The PDK used here is ASAP7 with modified .lib files: the timing, capacitance and power values were changed, while the .lef, .gds and wire RC files are unchanged. All results below are for the modified .lib, and differ from what the original PDK gives.

## src/rtl/fetch_pkg.sv

```systemverilog
// Shared types and widths for the instruction fetch stage.
// Holds the fetch FSM state encoding and the address / instruction widths.
// Imported by fetch_unit; contains no logic.
package fetch_pkg;

  localparam int ADDR_W  = 16;
  localparam int INSTR_W = 32;

  typedef enum logic [1:0] {
    ST_BOOT = 2'd0,
    ST_RUN  = 2'd1,
    ST_HALT = 2'd2
  } fetch_state_e;

endpackage

```

## src/rtl/fetch_unit.sv

```systemverilog
// Instruction fetch stage: owns the PC, addresses a synchronous-read instruction
// memory and presents {instr, instr_pc} to decode, one instruction per cycle.
// Latency: 1 cycle address-to-instr_valid; stall re-reads the outstanding
// address, redirect retargets with zero bubble and wins over stall.
// Ports: clk/reset (sync, active-high); imem_a/imem_rd memory side; stall,
// redirect, redirect_pc from decode/execute; instr, instr_pc, instr_valid,
// fetch_fault, fetch_count towards decode.
module fetch_unit
  import fetch_pkg::*;
#(
  parameter logic [ADDR_W-1:0] RESET_PC = 16'h0000,
  parameter int unsigned       MEM_SIZE = 1450
) (
  input  logic               clk,
  input  logic               reset,
  output logic [ADDR_W-1:0]  imem_a,
  input  logic [INSTR_W-1:0] imem_rd,
  input  logic               stall,
  input  logic               redirect,
  input  logic [ADDR_W-1:0]  redirect_pc,
  output logic [INSTR_W-1:0] instr,
  output logic [ADDR_W-1:0]  instr_pc,
  output logic               instr_valid,
  output logic               fetch_fault,
  output logic [31:0]        fetch_count
);

  fetch_state_e      state_q, state_d;
  logic [ADDR_W-1:0] pc_q, pc_d;
  logic [ADDR_W-1:0] f_pc_q, f_pc_d;
  logic              f_valid_q, f_valid_d;
  logic [31:0]       count_q;

  function automatic logic in_range(input logic [ADDR_W-1:0] a);
    return 32'(a) < MEM_SIZE;
  endfunction

  // An instruction is consumed only when shown, not stalled and not killed.
  logic accept;
  assign accept = instr_valid && !stall && !redirect;

  always_comb begin
    state_d   = state_q;
    pc_d      = pc_q;
    f_pc_d    = f_pc_q;
    f_valid_d = f_valid_q;
    imem_a    = pc_q;

    unique case (state_q)
      ST_BOOT: begin
        imem_a = RESET_PC;
        if (in_range(RESET_PC)) begin
          f_pc_d    = RESET_PC;
          f_valid_d = 1'b1;
          pc_d      = RESET_PC + 16'd1;
          state_d   = ST_RUN;
        end else begin
          f_valid_d = 1'b0;
          state_d   = ST_HALT;
        end
      end

      ST_RUN: begin
        if (redirect) begin
          if (in_range(redirect_pc)) begin
            imem_a    = redirect_pc;
            f_pc_d    = redirect_pc;
            f_valid_d = 1'b1;
            pc_d      = redirect_pc + 16'd1;
          end else begin
            imem_a    = f_pc_q;
            f_valid_d = 1'b0;
            state_d   = ST_HALT;
          end
        end else if (stall) begin
          // Re-issue the outstanding address so imem_rd stays put next cycle.
          imem_a = f_pc_q;
        end else if (in_range(pc_q)) begin
          imem_a    = pc_q;
          f_pc_d    = pc_q;
          f_valid_d = 1'b1;
          pc_d      = pc_q + 16'd1;
        end else begin
          imem_a    = f_pc_q;
          f_valid_d = 1'b0;
          state_d   = ST_HALT;
        end
      end

      ST_HALT: begin
        // Only an in-range redirect restarts fetch; everything else is ignored.
        if (redirect && in_range(redirect_pc)) begin
          imem_a    = redirect_pc;
          f_pc_d    = redirect_pc;
          f_valid_d = 1'b1;
          pc_d      = redirect_pc + 16'd1;
          state_d   = ST_RUN;
        end
      end

      default: begin
        state_d = ST_BOOT;
      end
    endcase

    // While reset is held the memory is pointed at the boot address.
    if (reset) begin
      imem_a = RESET_PC;
    end
  end

  always_ff @(posedge clk) begin
    if (reset) begin
      state_q   <= ST_BOOT;
      pc_q      <= RESET_PC;
      f_pc_q    <= RESET_PC;
      f_valid_q <= 1'b0;
      count_q   <= 32'd0;
    end else begin
      state_q   <= state_d;
      pc_q      <= pc_d;
      f_pc_q    <= f_pc_d;
      f_valid_q <= f_valid_d;
      if (accept) begin
        count_q <= count_q + 32'd1;
      end
    end
  end

  assign instr       = imem_rd;
  assign instr_pc    = f_pc_q;
  assign instr_valid = f_valid_q && (state_q == ST_RUN);
  assign fetch_fault = (state_q == ST_HALT);
  assign fetch_count = count_q;

endmodule

```

## config.mk

```make
export PLATFORM = asap7
export DESIGN_NAME = fetch_unit
export DESIGN_NICKNAME = d
export VERILOG_FILES = /design/src/rtl/fetch_pkg.sv /design/src/rtl/fetch_unit.sv
export SDC_FILE = /design/constraint.sdc
export NUM_CORES = 1
export LEC_CHECK = 0
export BUFFER_PORTS_ARGS = -buffer_cell BUFx2_ASAP7_75t_R
export CORE_ASPECT_RATIO = 1.1
export CORE_MARGIN = 1
export CORE_UTILIZATION = 45
export CORNER = TC
export CTS_CLUSTER_DIAMETER = 8
export DETAILED_ROUTE_END_ITERATION = 7
export PLACE_DENSITY = 0.74
export SLEW_MARGIN = 0
export SYNTH_ARGS = -nofsm -noshare
export SYNTH_HDL_FRONTEND = slang
export SYNTH_SLANG_ARGS = --single-unit
export TC_NLDM_LIB_FILES = /design/modified/asap7sc7p5t_AO_RVT_TT_nldm_211120.lib /design/modified/asap7sc7p5t_INVBUF_RVT_TT_nldm_220122.lib /design/modified/asap7sc7p5t_OA_RVT_TT_nldm_211120.lib /design/modified/asap7sc7p5t_SIMPLE_RVT_TT_nldm_211120.lib /design/modified/asap7sc7p5t_SEQ_RVT_TT_nldm_220123.lib
```

## constraint.sdc

```tcl
# times in ps, capacitances in fF
create_clock -name clk -period 1880 [get_ports clk]
set_input_delay 470 -clock clk [delete_from_list [all_inputs] [get_ports clk]]
set_output_delay 470 -clock clk [all_outputs]
set_load 3 [all_outputs]
```

## asap7_excerpts/config.mk

```make
# Excerpt of asap7/config.mk
# A value set with ?= is a default, which the design's own settings replace.
export DONT_USE_CELLS          = *x1p*_ASAP7* *xp*_ASAP7*
export DONT_USE_CELLS          += SDF* ICG*
export PLACE_DENSITY ?= 0.60
export MIN_ROUTING_LAYER       ?= M2
export MIN_CLK_ROUTING_LAYER   ?= M4
export MAX_ROUTING_LAYER       ?= M7
```

## asap7_excerpts/tech.lef

```lef
# Excerpt of asap7/lef/asap7_tech_1x_201209.lef
LAYER M2
  TYPE ROUTING ;
  DIRECTION HORIZONTAL ;
  WIDTH 0.018 ;
  PITCH 0.045 0.036 ;
END M2
LAYER M3
  TYPE ROUTING ;
  DIRECTION VERTICAL ;
  PITCH 0.036 ;
  WIDTH 0.018 ;
END M3
LAYER M4
  TYPE ROUTING ;
  DIRECTION HORIZONTAL ;
  PITCH 0.048 ;
  WIDTH 0.024 ;
END M4
LAYER M5
  TYPE ROUTING ;
  DIRECTION VERTICAL ;
  PITCH 0.048 ;
  WIDTH 0.024 ;
END M5
LAYER M6
  TYPE ROUTING ;
  DIRECTION HORIZONTAL ;
  PITCH 0.064 ;
  WIDTH 0.032 ;
END M6
LAYER M7
  TYPE ROUTING ;
  DIRECTION VERTICAL ;
  PITCH 0.064 ;
  WIDTH 0.032 ;
  TYPE ROUTING ;
  DIRECTION VERTICAL ;
END M7
# Excerpt of asap7/lef/asap7sc7p5t_28_R_1x_220121a.lef
SITE asap7sc7p5t
  CLASS CORE ;
  SIZE 0.054 BY 0.270 ;
END asap7sc7p5t
```

## asap7_excerpts/setRC.tcl

```tcl
# Excerpt of asap7/setRC.tcl
# kohm/um and fF/um, for estimates until the routed wires are extracted.
set_layer_rc -layer M2 -resistance 4.62311E-02 -capacitance 1.84542E-01
set_layer_rc -layer M3 -resistance 3.63251E-02 -capacitance 1.53955E-01
set_layer_rc -layer M4 -resistance 2.03083E-02 -capacitance 1.89434E-01
set_layer_rc -layer M5 -resistance 1.93005E-02 -capacitance 1.71593E-01
set_layer_rc -layer M6 -resistance 1.18619E-02 -capacitance 1.76146E-01
set_layer_rc -layer M7 -resistance 1.25311E-02 -capacitance 1.47030E-01
set_wire_rc -signal -resistance 3.23151E-02 -capacitance 1.73323E-01
set_wire_rc -clock -resistance 5.13971E-02 -capacitance 1.44549E-01
```

## asap7_excerpts/modified/cells.lib

```liberty
/* modified .lib: these are not the original PDK's values */
/* Excerpt of the modified library that the flow read. It holds, for a selection of cell families,
   the type with the most instances after synthesis. It also covers part of the worst setup path
   after layout. Delay tables are given for some arcs of that path, cut to the rows and columns near
   its slews and loads. Of an arc's conditions, only those that set its delay on the path are kept.
   The other tables are samples, cut to their first index points. All files have the units and
   conditions of the first. Everything else is left out. */
/* /design/modified/asap7sc7p5t_AO_RVT_TT_nldm_211120.lib (modified) */
library (asap7sc7p5t_AO_RVT_TT_nldm_211120) {
  delay_model : table_lookup;
  capacitive_load_unit (1,ff);
  leakage_power_unit : "1pW";
  time_unit : "1ps";
  voltage_unit : "1V";
  nom_voltage : 0.7;
  lu_table_template (delay_template_7x7_x1) {
    variable_1 : input_net_transition;
    variable_2 : total_output_net_capacitance;
  }
  cell (AO21x1_ASAP7_75t_R) {
    area : 0.08748;
    leakage_power () {
      value : 334.879;
    }
    pin (Y) {
      direction : output;
      function : "(A1 * A2) + (B)";
      max_capacitance : 46.08;
    }
    pin (A1) {
      direction : input;
      capacitance : 0.750634;
    }
    pin (A2) {
      direction : input;
      capacitance : 0.769527;
    }
    pin (B) {
      direction : input;
      capacitance : 0.770495;
    }
  }
  cell (AO32x1_ASAP7_75t_R) {
    area : 0.11664;
    pin (Y) {
      direction : output;
      function : "(A1 * A2 * A3) + (B1 * B2)";
      max_capacitance : 46.08;
      timing () {
        related_pin : "B2";
        timing_sense : positive_unate;
        timing_type : combinational;
        when : "(A1 * A2 * !A3 * B1)";
        cell_fall (delay_template_7x7_x1) {
          index_1 ("160, 320");
          index_2 ("0.72, 1.44, 2.88");
          values ( \
            "69.1046, 73.2128, 79.6861", \
            "90.3469, 95.023, 102.005" \
          );
        }
      }
    }
    pin (A1) {
      direction : input;
      capacitance : 0.678239;
    }
    pin (A2) {
      direction : input;
      capacitance : 0.562777;
    }
    pin (A3) {
      direction : input;
      capacitance : 0.628191;
    }
    pin (B1) {
      direction : input;
      capacitance : 0.598119;
    }
    pin (B2) {
      direction : input;
      capacitance : 0.54153;
    }
  }
}
/* /design/modified/asap7sc7p5t_INVBUF_RVT_TT_nldm_220122.lib (modified) */
library (asap7sc7p5t_INVBUF_RVT_TT_nldm_211120) {
  lu_table_template (delay_template_7x7_x1) {
    variable_1 : input_net_transition;
    variable_2 : total_output_net_capacitance;
  }
  power_lut_template (power_template_7x7_x1) {
    variable_1 : input_transition_time;
    variable_2 : total_output_net_capacitance;
  }
  cell (BUFx2_ASAP7_75t_R) {
    area : 0.0729;
    leakage_power () {
      value : 204.639;
    }
    pin (Y) {
      direction : output;
      function : "A";
      max_capacitance : 92.16;
      timing () {
        related_pin : "A";
        timing_sense : positive_unate;
        timing_type : combinational;
        cell_rise (delay_template_7x7_x1) {
          index_1 ("5, 10");
          index_2 ("5.76, 11.52, 23.04");
          values ( \
            "38.4852, 55.271, 88.4107", \
            "41.1523, 57.8382, 90.9414" \
          );
        }
        cell_fall (delay_template_7x7_x1) {
          index_1 ("5, 10, 20, 40");
          index_2 ("2.88, 5.76");
          values ( \
            "31.2007, 38.8317", \
            "33.6758, 41.3077", \
            "38.8877, 46.4225", \
            "48.4613, 56.1233" \
          );
        }
      }
      internal_power () {
        related_pin : "A";
        rise_power (power_template_7x7_x1) {
          index_1 ("5, 10");
          index_2 ("1.44, 2.88");
          values ( \
            "0.10949, 0.114726", \
            "0.107193, 0.111994" \
          );
        }
      }
    }
    pin (A) {
      direction : input;
      capacitance : 0.491537;
    }
  }
  cell (INVx1_ASAP7_75t_R) {
    area : 0.04374;
    leakage_power () {
      value : 104.364;
    }
    pin (Y) {
      direction : output;
      function : "!A";
      max_capacitance : 46.08;
      timing () {
        related_pin : "A";
        timing_sense : negative_unate;
        timing_type : combinational;
        cell_fall (delay_template_7x7_x1) {
          index_1 ("40, 80, 160");
          index_2 ("5.76, 11.52, 23.04, 46.08");
          values ( \
            "43.1103, 65.9956, 111.597, 203.173", \
            "57.9853, 83.6845, 129.344, 220.802", \
            "78.3858, 113.319, 165.424, 256.954" \
          );
        }
      }
    }
    pin (A) {
      direction : input;
      capacitance : 0.576533;
    }
  }
}
/* /design/modified/asap7sc7p5t_OA_RVT_TT_nldm_211120.lib (modified) */
library (asap7sc7p5t_OA_RVT_TT_nldm_211120) {
  lu_table_template (delay_template_7x7_x1) {
    variable_1 : input_net_transition;
    variable_2 : total_output_net_capacitance;
  }
  cell (OA21x2_ASAP7_75t_R) {
    area : 0.10206;
    leakage_power () {
      value : 318.301;
    }
    pin (Y) {
      direction : output;
      function : "(A1 * B) + (A2 * B)";
      max_capacitance : 92.16;
      timing () {
        related_pin : "A1";
        timing_sense : positive_unate;
        timing_type : combinational;
        cell_fall (delay_template_7x7_x1) {
          index_1 ("20, 40, 80");
          index_2 ("23.04, 46.08");
          values ( \
            "90.4223, 141.862", \
            "96.5224, 147.972", \
            "106.883, 158.347" \
          );
        }
      }
    }
    pin (A1) {
      direction : input;
      capacitance : 0.676714;
    }
    pin (A2) {
      direction : input;
      capacitance : 0.713567;
    }
    pin (B) {
      direction : input;
      capacitance : 0.698638;
    }
  }
}
/* /design/modified/asap7sc7p5t_SIMPLE_RVT_TT_nldm_211120.lib (modified) */
library (asap7sc7p5t_SIMPLE_RVT_TT_nldm_211120) {
  lu_table_template (delay_template_7x7_x1) {
    variable_1 : input_net_transition;
    variable_2 : total_output_net_capacitance;
  }
  power_lut_template (power_template_7x7_x1) {
    variable_1 : input_transition_time;
    variable_2 : total_output_net_capacitance;
  }
  cell (AND2x2_ASAP7_75t_R) {
    area : 0.08748;
    leakage_power () {
      value : 256.134;
    }
    pin (Y) {
      direction : output;
      function : "(A * B)";
      max_capacitance : 92.16;
      timing () {
        related_pin : "B";
        timing_sense : positive_unate;
        timing_type : combinational;
        cell_fall (delay_template_7x7_x1) {
          index_1 ("10, 20");
          index_2 ("1.44, 2.88, 5.76");
          values ( \
            "26.4933, 30.4762, 37.2538", \
            "31.1968, 35.1538, 41.9501" \
          );
        }
      }
    }
    pin (A) {
      direction : input;
      capacitance : 0.488159;
    }
    pin (B) {
      direction : input;
      capacitance : 0.531585;
    }
  }
  cell (NAND2x1_ASAP7_75t_R) {
    area : 0.08748;
    leakage_power () {
      value : 231.738;
    }
    pin (Y) {
      direction : output;
      function : "(!A) + (!B)";
      max_capacitance : 46.08;
      timing () {
        related_pin : "A";
        timing_sense : negative_unate;
        timing_type : combinational;
        cell_rise (delay_template_7x7_x1) {
          index_1 ("5, 10");
          index_2 ("0.72, 1.44, 2.88");
          values ( \
            "16.3958, 21.0793, 30.214", \
            "19.1061, 23.9433, 33.0476" \
          );
        }
      }
    }
    pin (A) {
      direction : input;
      capacitance : 1.03969;
    }
    pin (B) {
      direction : input;
      capacitance : 1.03985;
    }
  }
  cell (NOR2x1_ASAP7_75t_R) {
    area : 0.08748;
    leakage_power () {
      value : 196.13;
    }
    pin (Y) {
      direction : output;
      function : "(!A * !B)";
      max_capacitance : 46.08;
      timing () {
        related_pin : "A";
        timing_sense : negative_unate;
        timing_type : combinational;
        cell_rise (delay_template_7x7_x1) {
          index_1 ("5, 10, 20");
          index_2 ("0.72, 1.44");
          values ( \
            "15.4786, 20.1577", \
            "17.9862, 22.7023", \
            "21.9677, 27.2155" \
          );
        }
      }
    }
    pin (A) {
      direction : input;
      capacitance : 1.11151;
    }
    pin (B) {
      direction : input;
      capacitance : 1.12907;
    }
  }
  cell (OR3x1_ASAP7_75t_R) {
    area : 0.08748;
    leakage_power () {
      value : 184.731;
    }
    pin (Y) {
      direction : output;
      function : "(A) + (B) + (C)";
      max_capacitance : 46.08;
      timing () {
        related_pin : "B";
        timing_sense : positive_unate;
        timing_type : combinational;
        cell_fall (delay_template_7x7_x1) {
          index_1 ("80, 160, 320");
          index_2 ("1.44, 2.88, 5.76");
          values ( \
            "40.9464, 46.4585, 55.9225", \
            "50.0936, 55.8702, 65.4956", \
            "64.232, 70.4945, 80.4504" \
          );
        }
      }
    }
    pin (A) {
      direction : input;
      capacitance : 0.733471;
    }
    pin (B) {
      direction : input;
      capacitance : 0.685797;
    }
    pin (C) {
      direction : input;
      capacitance : 0.686152;
    }
  }
  cell (XNOR2x2_ASAP7_75t_R) {
    area : 0.16038;
    leakage_power () {
      value : 577.15;
    }
    pin (Y) {
      direction : output;
      function : "(A * B) + (!A * !B)";
      max_capacitance : 92.16;
      timing () {
        related_pin : "A";
        timing_sense : positive_unate;
        timing_type : combinational;
        when : "B";
        cell_rise (delay_template_7x7_x1) {
          index_1 ("5, 10, 20");
          index_2 ("1.44, 2.88, 5.76");
          values ( \
            "37.7615, 44.1343, 55.0785", \
            "39.7525, 46.1245, 57.0708", \
            "43.6292, 49.9801, 60.8856" \
          );
        }
      }
      internal_power () {
        related_pin : "B";
        when : "!A";
        rise_power (power_template_7x7_x1) {
          index_1 ("5, 10");
          index_2 ("1.44, 2.88, 5.76");
          values ( \
            "0.342784, 0.34827, 0.353662", \
            "0.340012, 0.345271, 0.350465" \
          );
        }
      }
    }
    pin (A) {
      direction : input;
      capacitance : 0.894843;
    }
    pin (B) {
      direction : input;
      capacitance : 0.86512;
    }
  }
}
/* /design/modified/asap7sc7p5t_SEQ_RVT_TT_nldm_220123.lib (modified) */
library (asap7sc7p5t_SEQ_RVT_TT_nldm_220123) {
  lu_table_template (delay_template_7x7) {
    variable_1 : input_net_transition;
    variable_2 : total_output_net_capacitance;
  }
  power_lut_template (passive_power_template_7x1) {
    variable_1 : input_transition_time;
  }
  cell (DFFHQNx1_ASAP7_75t_R) {
    area : 0.2916;
    leakage_power () {
      value : 438.798;
    }
    pin (QN) {
      direction : output;
      function : "IQN";
      max_capacitance : 46.08;
      timing () {
        related_pin : "CLK";
        timing_sense : non_unate;
        timing_type : rising_edge;
        cell_rise (delay_template_7x7) {
          index_1 ("5, 10");
          index_2 ("0.72, 1.44, 2.88");
          values ( \
            "76.8924, 84.8839, 97.8996", \
            "79.7225, 87.7231, 100.742" \
          );
        }
      }
    }
    pin (CLK) {
      direction : input;
      capacitance : 0.460494;
      internal_power () {
        when : "(!D * !QN)";
        fall_power (passive_power_template_7x1) {
          index_1 ("5, 10, 20");
          values ( \
            "0.344302, 0.342243, 0.338704" \
          );
        }
      }
    }
    pin (D) {
      direction : input;
      capacitance : 0.542057;
    }
    ff (IQN,IQNN) {
      clocked_on : "CLK";
      next_state : "!D";
    }
  }
}
```

Results with the modified .lib:
# == Use of the excerpt's cells after synthesis ==
# synth_cell_usage
cell_type,n,area_um2
INVx1,76,3.324
DFFHQNx1,67,19.537
BUFx2,62,4.520
AND2x2,46,4.024
OR3x1,33,2.887
XNOR2x2,27,4.330
AO21x1,27,2.362
OA21x2,25,2.552
NAND2x1,21,1.837
AO32x1,15,1.750
NOR2x1,11,0.962
types not in the excerpt (29),185,22.103
total,595,70.188

# == Cell delays on the worst setup path of the routed design ==
# Loads are pin plus wire capacitance. Wire resistance can move a delay away from a plain table lookup.
# layout_launch
kind,input to output
port_arrival_ps,470.0
# layout_path_arcs
cell_type,pins,edges,input_wire_delay_ps,input_transition_ps,load_cap_fF,cell_delay_ps
BUFx2,A -> Y,rise -> rise,0.0,0.1,13.88,58.1
INVx1,A -> Y,rise -> fall,2.7,99.0,16.96,112.3
OR3x1,B -> Y,fall -> fall,1.5,164.4,2.13,53.2
OA21x2,A1 -> Y,fall -> fall,0.1,22.2,34.52,112.6
AO32x1,B2 -> Y,fall -> fall,2.1,181.4,0.72,71.9
AND2x2,B -> Y,fall -> fall,0.1,16.6,1.10,28.6
BUFx2,A -> Y,fall -> fall,0.2,18.8,3.25,39.1
# layout_path_end
arrival_ps,952.8
required_time_ps,1410.0
slack_ps,457.2

Results with the modified .lib:
==> results.md <==
- Status: finished, final reports clean
- Switching Share: 0.425
- P_int: 0.0416 mW
- Post-synthesis adder-cell area fraction: 0
- Global-route wire length before repair: 2410 um
- Slew margin rel.: 0.230
- Antenna Cells: 0
- Seq pwr share: 0.395
- Post-layout util: 0.486
- Largest net degree at the start of global routing: 57
- Most frequent cells after synthesis: 76 x INVx1, 67 x DFFHQNx1, 62 x BUFx2
- Async SR Flop Fraction: 0
- Post-DP Area: 73.3 um^2
- Crit end category: output port
- XOR/XNOR share of the synthesized area: 0.0754
- First DRT Iteration DRCs: 149
- Endpoints failing hold: 0
- Switching power: 0.0309 mW
- Clock Root Buffer: BUFx4
- Primary FF master, synth: DFFHQNx1
- Hold buffers post-CTS: 0
- P_leak: 137 nW
- Max Slew Vio Count: 0
- Cell area after synthesis: 70.2 um^2
- Syn_nets: 647
- Setup violators final: 0
- First-pass DRT Iterations: 4
- Type of origin of the critical path: input port
- Area Growth Syn to Fin: 6.56%
- Pwr per Cell Area: 971 nW/um^2
- Arrival time worst endpoint: 953 ps
- Share of cells above drive strength 1: 0.382
- Slew of the pin with the lowest slew margin: 247 ps
- Top-count cell post-synth: INVx1
- Post-CTS setup repair buffer count: 0
- RD Place Congestion: 0.601
- Setup TNS Final: 0 ps
- Die area: 210 um^2
- Simple-Gate Fraction of Synth Area: 0.274
- Later-pin clock latency in the skew report: 93 ps
- Beginning of the worst hold path: instr_pc[15]
- Post-Place Setup Slack: 463 ps
- Part of the power in the clock network: 0.310
- Buffers on Ports: 85
- # rows: 48
- CTS tree: done
- Avg Cell Area, Syn: 0.118 um^2
- Fillers: 808
- Total of max-cap violations: 0
- I/O pin total: 150
- Worst Setup Path Type: in2out
- Yosys cell types: 40
- Tmin final: 1423 ps
- Post-cts resize count: 0
- Worst r2r src: state_q[1]
- Antenna Nets Post-Route: 0
- DR DRC count: 0
- Clk sinks: 67
- Finished Cell Area: 74.8 um^2
- GRT Util Overall: 0.0882
- Starting Density: 0.456
- Worst Skew: 5.37 ps
- Post-synthesis compound-gate area fraction: 0.238
- Tcrit/Tclk final: 0.757
- Maximum buffer depth of the clock tree: 2
- Drt via density: 7.53
- Seq/Total Area, Yosys: 0.278
- Nets: 669
- Fmax: 703 MHz
- # H-tree levels: 3
- Post-route worst setup slack: 457 ps
- Worst Setup SP: redirect
- Max VDD drop: 0.000268 V
- Hold Slack: 99.8 ps
- Yosys warning total: 1
- Core box area: 154 um^2
- Crit-path max FO: 24
- HPWL after DPL: 1150 um
- Drt wl/cell: 2.14 um
- Synth top area share: 0.278
- Total gr overflow: 0
- Die X-Extent: 13.9 um
- Synth Register Bits: 67
- Vias: 5402
- Routed wire length: 1530 um
- Vias in the first global route: 5044
- Clk pin slew, worst setup/hold paths: 32 ps
- Logic pwr share: 0.295
- Req. time, crit path: 1410 ps
- Largest family of logic cells by synthesized area: simple AND/OR/NAND/NOR gates
- Cts bufs inserted: 9
- Largest area contributor in the netlist: DFFHQNx1
- Top cells by area, synth: DFFHQNx1 28%, BUFx2 6.4%, XNOR2x2 6.2%, AND2x2 5.7%, AND3x1 4.7%
- Cells after Synth: 595
- Unrepaired setup endpoints after global routing: false
- Chip height: 15.1 um
- Tightest Hold Check Type: reg2reg
## cells in the final DEF (no fill, tap or decap), types with 3 or more instances in the layout
| master | instances |
|---|---|
| NOR2x1 | 11 |
| XOR2x2 | 6 |
| AOI22x1 | 15 |
| OR2x2 | 13 |
| BUFx4 | 9 |
| XNOR2x2 | 27 |
| OAI22x1 | 4 |
| OA21x2 | 25 |
| AOI221x1 | 9 |
| AND2x2 | 46 |
| AND4x1 | 4 |
| AO21x1 | 27 |
| OR4x1 | 24 |
| OAI21x1 | 11 |
| AO32x1 | 15 |
| BUFx2 | 87 |
| INVx1 | 75 |
| NAND2x1 | 21 |
| BUFx4f | 3 |
| AND3x1 | 38 |
| DFFHQNx1 | 67 |
| OA211x2 | 10 |
| OR5x1 | 8 |
| OR3x1 | 33 |
| AOI21x1 | 11 |
## registers in the layout (all words and copies together) (netlist names)
name and count:
instr_pc 16, state_q 2, fetch_count 32, pc_q 16
f_valid_q 1
## layout make-up
cell class                      count  area (um^2)  area share
Clock buffer                       14         1.41      0.0189
Clock inverter                      1       0.0875     0.00117
Inverter                           76         3.34      0.0446
Multi-Input combinational cell    376         41.2       0.551
Sequential cell                    67         19.5       0.261
Tap cell                           96         2.80      0.0374
Timing Repair Buffer               87         6.37      0.0852
## worst max-delay path, stage by stage
cell    delay, ps
BUFx2          58
INVx1         112
OR3x1          53
OA21x2        113
AO32x1         72
AND2x2         29
BUFx2          39
## kinds of logic after synthesis
kind of cell | count (synthesis)
flops | 67
buf+inv | 152
simple gates | 206
xor+xnor | 33
compound gates | 137
## power groups by stage
stage / clock [mW] / sequential [mW] / combinational, mW
after floorplan: 0 / 0.0291 / 0.0210
after CTS: 0.0229 / 0.0286 / 0.0213
after global routing: 0.0240 / 0.0288 / 0.0223
final: 0.0225 / 0.0287 / 0.0214
after global placement: 0 / 0.0297 / 0.0210
after detailed placement: 0 / 0.0297 / 0.0212
## layer usage
metal,vias up,wire [um],track usage
M1,2065,-,-
M5,20,84,0.0359
M6,0,5,0.00427
M2,2842,529,0.187
M4,114,171,0.0287
M7,-,0,0
M3,361,740,0.176
## through the flow
step	total power, mW	cells
4_1_cts	0.0728	717
3_3_place_gp	0.0507	702
6_report	0.0726	717
2_1_floorplan	0.0501	595
5_1_grt	0.0751	717
3_5_place_dp	0.0510	702
## final timing paths
kind / end / slack, ps / cells past startpoint
setup reg to reg: pc_q[14] / 1258 / 5
setup / recovery: imem_a[15] / 457 / 7
hold / removal: instr_pc[15] / 100 / 2
hold reg to reg: instr_pc[15] / 100 / 2
No activity file was read; power rests on OpenSTA's default activity.
